$ cat src/rtl/demux_pkg.sv
// Shared types and helpers for the 1-to-8 demux controller and datapath.
// Latency: n/a (types and a combinational decode function only).
// Backpressure: n/a.
package demux_pkg;

    typedef enum logic {
        IDLE = 1'b0,
        HOLD = 1'b1
    } state_t;

    localparam logic MODE_ADDR = 1'b0;
    localparam logic MODE_RR   = 1'b1;

    // Callers size the result down to their own sink count.
    function automatic logic [31:0] onehot(input logic [4:0] idx);
        return 32'd1 << idx;
    endfunction

endpackage

$ cat src/rtl/demux_stall_timer.sv
// Counts stalled HOLD cycles and flags the cycle on which the held word expires.
// Latency: fire is combinational from the count and en; the count updates on the next edge.
// Backpressure: en is low on a delivering cycle, so a delivery always beats expiry.
module demux_stall_timer #(
    parameter int TIMEOUT = 16
) (
    input  logic clk,
    input  logic rst_n,
    input  logic clr,
    input  logic en,
    output logic fire
);

    localparam int TW = (TIMEOUT > 2) ? $clog2(TIMEOUT) : 1;
    localparam logic [TW-1:0] LAST = TW'((TIMEOUT > 0) ? TIMEOUT - 1 : 0);

    logic [TW-1:0] cnt;

    always_ff @(posedge clk or negedge rst_n) begin
        if (!rst_n) begin
            cnt <= '0;
        end else if (clr) begin
            cnt <= '0;
        end else if (en) begin
            cnt <= cnt + TW'(1);
        end
    end

    // TIMEOUT of zero disables expiry; the counter just free-runs harmlessly.
    assign fire = (TIMEOUT != 0) && en && (cnt == LAST);

endmodule

$ cat src/rtl/demux_dispatch_ctrl.sv
// Steers each accepted word to one of N_OUT sinks, addressed or round-robin.
// Latency: 1 cycle from capture to out_valid; sustains 1 word/cycle when the sink is ready.
// Backpressure: in_ready follows the addressed sink's ready; stalled words drop after TIMEOUT.
module demux_dispatch_ctrl
    import demux_pkg::*;
#(
    parameter int DATA_W  = 8,
    parameter int N_OUT   = 8,
    parameter int SEL_W   = 3,
    parameter int TIMEOUT = 16,
    parameter int CNT_W   = 8
) (
    input  logic              clk,
    input  logic              rst_n,
    input  logic              mode,
    input  logic              in_valid,
    input  logic [DATA_W-1:0] in_data,
    input  logic [SEL_W-1:0]  in_dest,
    output logic              in_ready,
    input  logic [N_OUT-1:0]  out_ready,
    output logic [SEL_W-1:0]  sel,
    output logic [N_OUT-1:0]  out_valid,
    output logic [DATA_W-1:0] out_data,
    output logic              busy,
    output logic [CNT_W-1:0]  drop_cnt,
    output logic [SEL_W-1:0]  rr_ptr
);

    state_t            state;
    state_t            state_nxt;
    logic              deliver;
    logic              fire;
    logic              done;
    logic              capture;
    logic              word_rr;
    logic [SEL_W-1:0]  rr_eff;

    assign deliver  = (state == HOLD) && out_ready[sel];
    assign done     = deliver || fire;
    assign in_ready = (state == IDLE) || done;
    assign capture  = in_valid && in_ready;

    // A word captured on the same edge that retires an RR word must see the advanced pointer.
    assign rr_eff = (done && word_rr) ? rr_ptr + SEL_W'(1) : rr_ptr;

    demux_stall_timer #(
        .TIMEOUT (TIMEOUT)
    ) u_timer (
        .clk   (clk),
        .rst_n (rst_n),
        .clr   (capture || done),
        .en    ((state == HOLD) && !deliver),
        .fire  (fire)
    );

    always_ff @(posedge clk or negedge rst_n) begin
        if (!rst_n) begin
            state <= IDLE;
        end else begin
            state <= state_nxt;
        end
    end

    always_comb begin
        state_nxt = state;
        case (state)
            IDLE: if (capture) state_nxt = HOLD;
            HOLD: if (done && !capture) state_nxt = IDLE;
            default: state_nxt = IDLE;
        endcase
    end

    always_comb begin
        busy      = (state == HOLD);
        out_valid = '0;
        if (state == HOLD) begin
            out_valid = N_OUT'(onehot(5'(sel)));
        end
    end

    always_ff @(posedge clk or negedge rst_n) begin
        if (!rst_n) begin
            out_data <= '0;
            sel      <= '0;
            word_rr  <= MODE_ADDR;
            rr_ptr   <= '0;
            drop_cnt <= '0;
        end else begin
            rr_ptr <= rr_eff;
            if (capture) begin
                out_data <= in_data;
                sel      <= (mode == MODE_RR) ? rr_eff : in_dest;
                word_rr  <= mode;
            end
            if (fire && (drop_cnt != {CNT_W{1'b1}})) begin
                drop_cnt <= drop_cnt + CNT_W'(1);
            end
        end
    end

endmodule

$ cat config.mk
export PLATFORM = ihp-sg13g2
export DESIGN_NAME = demux_dispatch_ctrl
export DESIGN_NICKNAME = d
export VERILOG_FILES = /design/src/rtl/demux_pkg.sv /design/src/rtl/demux_stall_timer.sv /design/src/rtl/demux_dispatch_ctrl.sv
export SDC_FILE = /design/constraint.sdc
export NUM_CORES = 1
export LEC_CHECK = 0
export BUFFER_PORTS_ARGS = -buffer_cell sg13g2_buf_2
export CAP_MARGIN = 40
export CORE_MARGIN = 20
export CORE_UTILIZATION = 46
export DETAILED_ROUTE_END_ITERATION = 10
export HOLD_SLACK_MARGIN = 0.03
export PLACE_DENSITY_LB_ADDON = 0.1
export SLEW_MARGIN = 10
export SYNTH_ARGS = -nofsm -noshare
export SYNTH_HDL_FRONTEND = slang
export SYNTH_SLANG_ARGS = --single-unit
$ cat constraint.sdc
create_clock -name clk -period 3.6 [get_ports clk]
set_input_delay 0.72 -clock clk [delete_from_list [all_inputs] [get_ports clk]]
set_output_delay 0.72 -clock clk [all_outputs]
set_load 0.02 [all_outputs]
==> results.yml <==
worst_setup_path:
  path_max_fanout: 7
  critPathKind: "in -> out"
  end_kind: "output port"
  crit_path_max_incr_delay_ps: 230
  cp-start-kind: "input port"
  crit_arrival_ps: 1600
  crit_path_cell_trace: "buf_2 > mux4_1 > mux2_1 > nor2_1 > nand2_1 > buf_2"
  critPathTopFamily: "multiplexers"
  cp_common_cell: "buf_2"
  crit_required_ps: 2880
  path_buf_inv: 2
  cp_slowest_cell: "mux2_1"
die:
  die_w_um: 117.0
  core_area_um2: 5516
  row_count: 19
  die_h_um: 117.0
  initial_core_util: 0.4941
  io_pins: 55
  dieArea_um2: 13680
  nWellTaps: 0
detailed_routing:
  dr_total_vias: 1198
  drcViolationCount: 0
  wl_um: 5437
  drt-wirelength-per-cell_um: 26.01
  drtPass1Iterations: 4
  drt_iter0_drc: 52
  routed_via_density: 5.732
  ant_nets: 0
finish:
  multi_input_area_um2: 1208
  nets: 234
  finish.utilization: 0.5898
  layout_common_cells: "buf_2 (54), dfrbpq_1 (28), nor2_1 (19)"
  seq_area_um2: 1372
  antennaDiodeCount: 0
  postLayoutCellArea_um2: 3253
  fillers: 306
  drive_above_1_share: 0.2967
  synthToLayoutAreaGrowth_pct: 19.37
  final_common_cell: "buf_2"
power:
  power_density_nw_per_um2: 347.9
  ir_drop_v: 0.002376
  p_leak_nw: 157.3
sta:
  slew_violations: 0
  worstMarginPinSlew_ps: 290.9
  fin_tns_setup_ps: 0
  finalHoldViolations: 0
  finalCriticalPeriod_ps: 2322
  grt_setup_unrepaired: "false"
  relSlewSlack: 0.8840
  fmax_mhz: 430.8
  finalSetupViolCount: 0
  drv_fanout: 0
  skew_ps: 3.408
  period_share: 0.6449
logic_synthesis:
  synthesis.area_um2: 2725
  avgSynthCellArea_um2: 18.41
  ys_ff_latch: 28
  ys_seq_area_frac: 0.5033
  synth_top_area_cell: "dfrbpq_1"
  yosysWarnings: 1
  postSynthCellCount: 148
  syn_nets: 171
  synth_top_area_share: 0.5033
  synth.area.top_cells: "dfrbpq_1 (50%), mux2_1 (8.0%), nor2_1 (5.1%), xor2_1 (3.7%), nand2_1 (3.5%)"
  synth.distinct_cells: 28
placement:
  place_congestion: 0.5654
  place_hpwl_um: 4517
  post_dp_cell_area_um2: 3181
  io_buffer_count: 54
grt:
  grt_pass1_wl_um: 8460
  grtUsageTotal: 0.05605
  grt_max_degree: 9
  gr-total-overflow: 0
  grt_pass1_vias: 1306
  antenna_found_initial: 0
hold_path:
  hp-class: "reg -> reg"
clock_network:
  holdBufCountCts: 0
  path_clk_slew_ps: 50
  post-cts-setup-buffers: 0
  clock_latency_ps: 190
  cts_resized: 0
  cts_htree_levels: 2
  cts_buffers: 5
  cts_tree: "built"
  cts_buffer_depth: 2
  cts_root_buffer: "buf_4"
  cts_num_sinks: 28
status:
  status: "finished clean"
run:
  cap_violations: 0
[synthesized netlist by cell type]
master	count
nand2b_1	5
inv_1	7
xnor2_1	5
xor2_1	7
and4_1	3
nor2b_1	1
nor4_2	1
nand4_1	4
buf_4	2
nor3_1	3
and2_1	5
mux2_1	12
nor4_1	2
nor3_2	2
nand3b_1	1
buf_1	3
a21oi_1	7
buf_2	1
buf_8	2
a21o_1	4
or3_1	1
a221oi_1	1
dfrbpq_1	28
nor2_1	19
o21ai_1	2
nand2_1	13
mux4_1	2
nand3_1	5
[report_power, final]
part	internal, W	switching (W)	total, W
Clock	0.0000514	0.0000605	0.000112
Combinational	0.000200	0.000223	0.000423
Sequential	0.000543	0.0000536	0.000597
[kinds of logic after synthesis]
group,Yosys count,share of synthesized area
AND/OR/NAND/NOR,65,0.2177
buffers and inverters,15,0.05326
XOR/XNOR,12,0.06391
AO/OA/AOI/OAI,14,0.05393
flip-flops,28,0.5033
multiplexers,14,0.1079
[final timing paths]
path | from | to | slack [ps] | cells past startpoint
max | out_ready[7] | in_ready | 1280 | 6
min | drop_cnt[7] | drop_cnt[7] | 310 | 1
max reg2reg | sel[1] | out_data[0] | 2080 | 5
min reg2reg | drop_cnt[7] | drop_cnt[7] | 310 | 1
max in group asynchronous | rst_n | out_data[6] | 2190 | 4
min in group asynchronous | rst_n | u_timer.cnt[0] | 700 | 1
[flip-flops by register name (all words and copies together), names as in the netlist]
register     flops
drop_cnt         8
out_data         8
u_timer.cnt      4
rr_ptr           3
sel              3
busy             1
word_rr          1
[worst reg2reg max path, stage by stage, from the launching register on]
cell	delay, ps
dfrbpq_1	250
mux4_1	260
mux2_1	230
o21ai_1	190
buf_1	250
mux2_1	220
[through the flow]
step	power, W	cells	hold slack [ps]	setup WS, ps
2_1_floorplan	0.0009049	148	281.3	1504
3_3_place_gp	0.001020	204	289.4	1319
3_5_place_dp	0.001028	204	304.4	1280
4_1_cts	0.001141	209	317.7	1271
5_1_grt	0.001191	209	336.2	1212
6_report	0.001132	209	313.2	1278
[layer usage]
| metal | routed length, um | vias to the layer above | global-route usage |
|---|---|---|---|
| Metal1 | - | 654 | - |
| Metal4 | 46 | 0 | 0 |
| Metal2 | 2936 | 536 | 0.1429 |
| Metal5 | 0 | - | 0 |
| Metal3 | 2454 | 8 | 0.08823 |
[final cells by class]
class	instances	share of cell area
clock buffer	5	0.02231
inverter	7	0.01171
multi-input combinational	105	0.3714
sequential	28	0.4216
timing repair buffer	64	0.1729
Power figures use the tool's default switching activity.
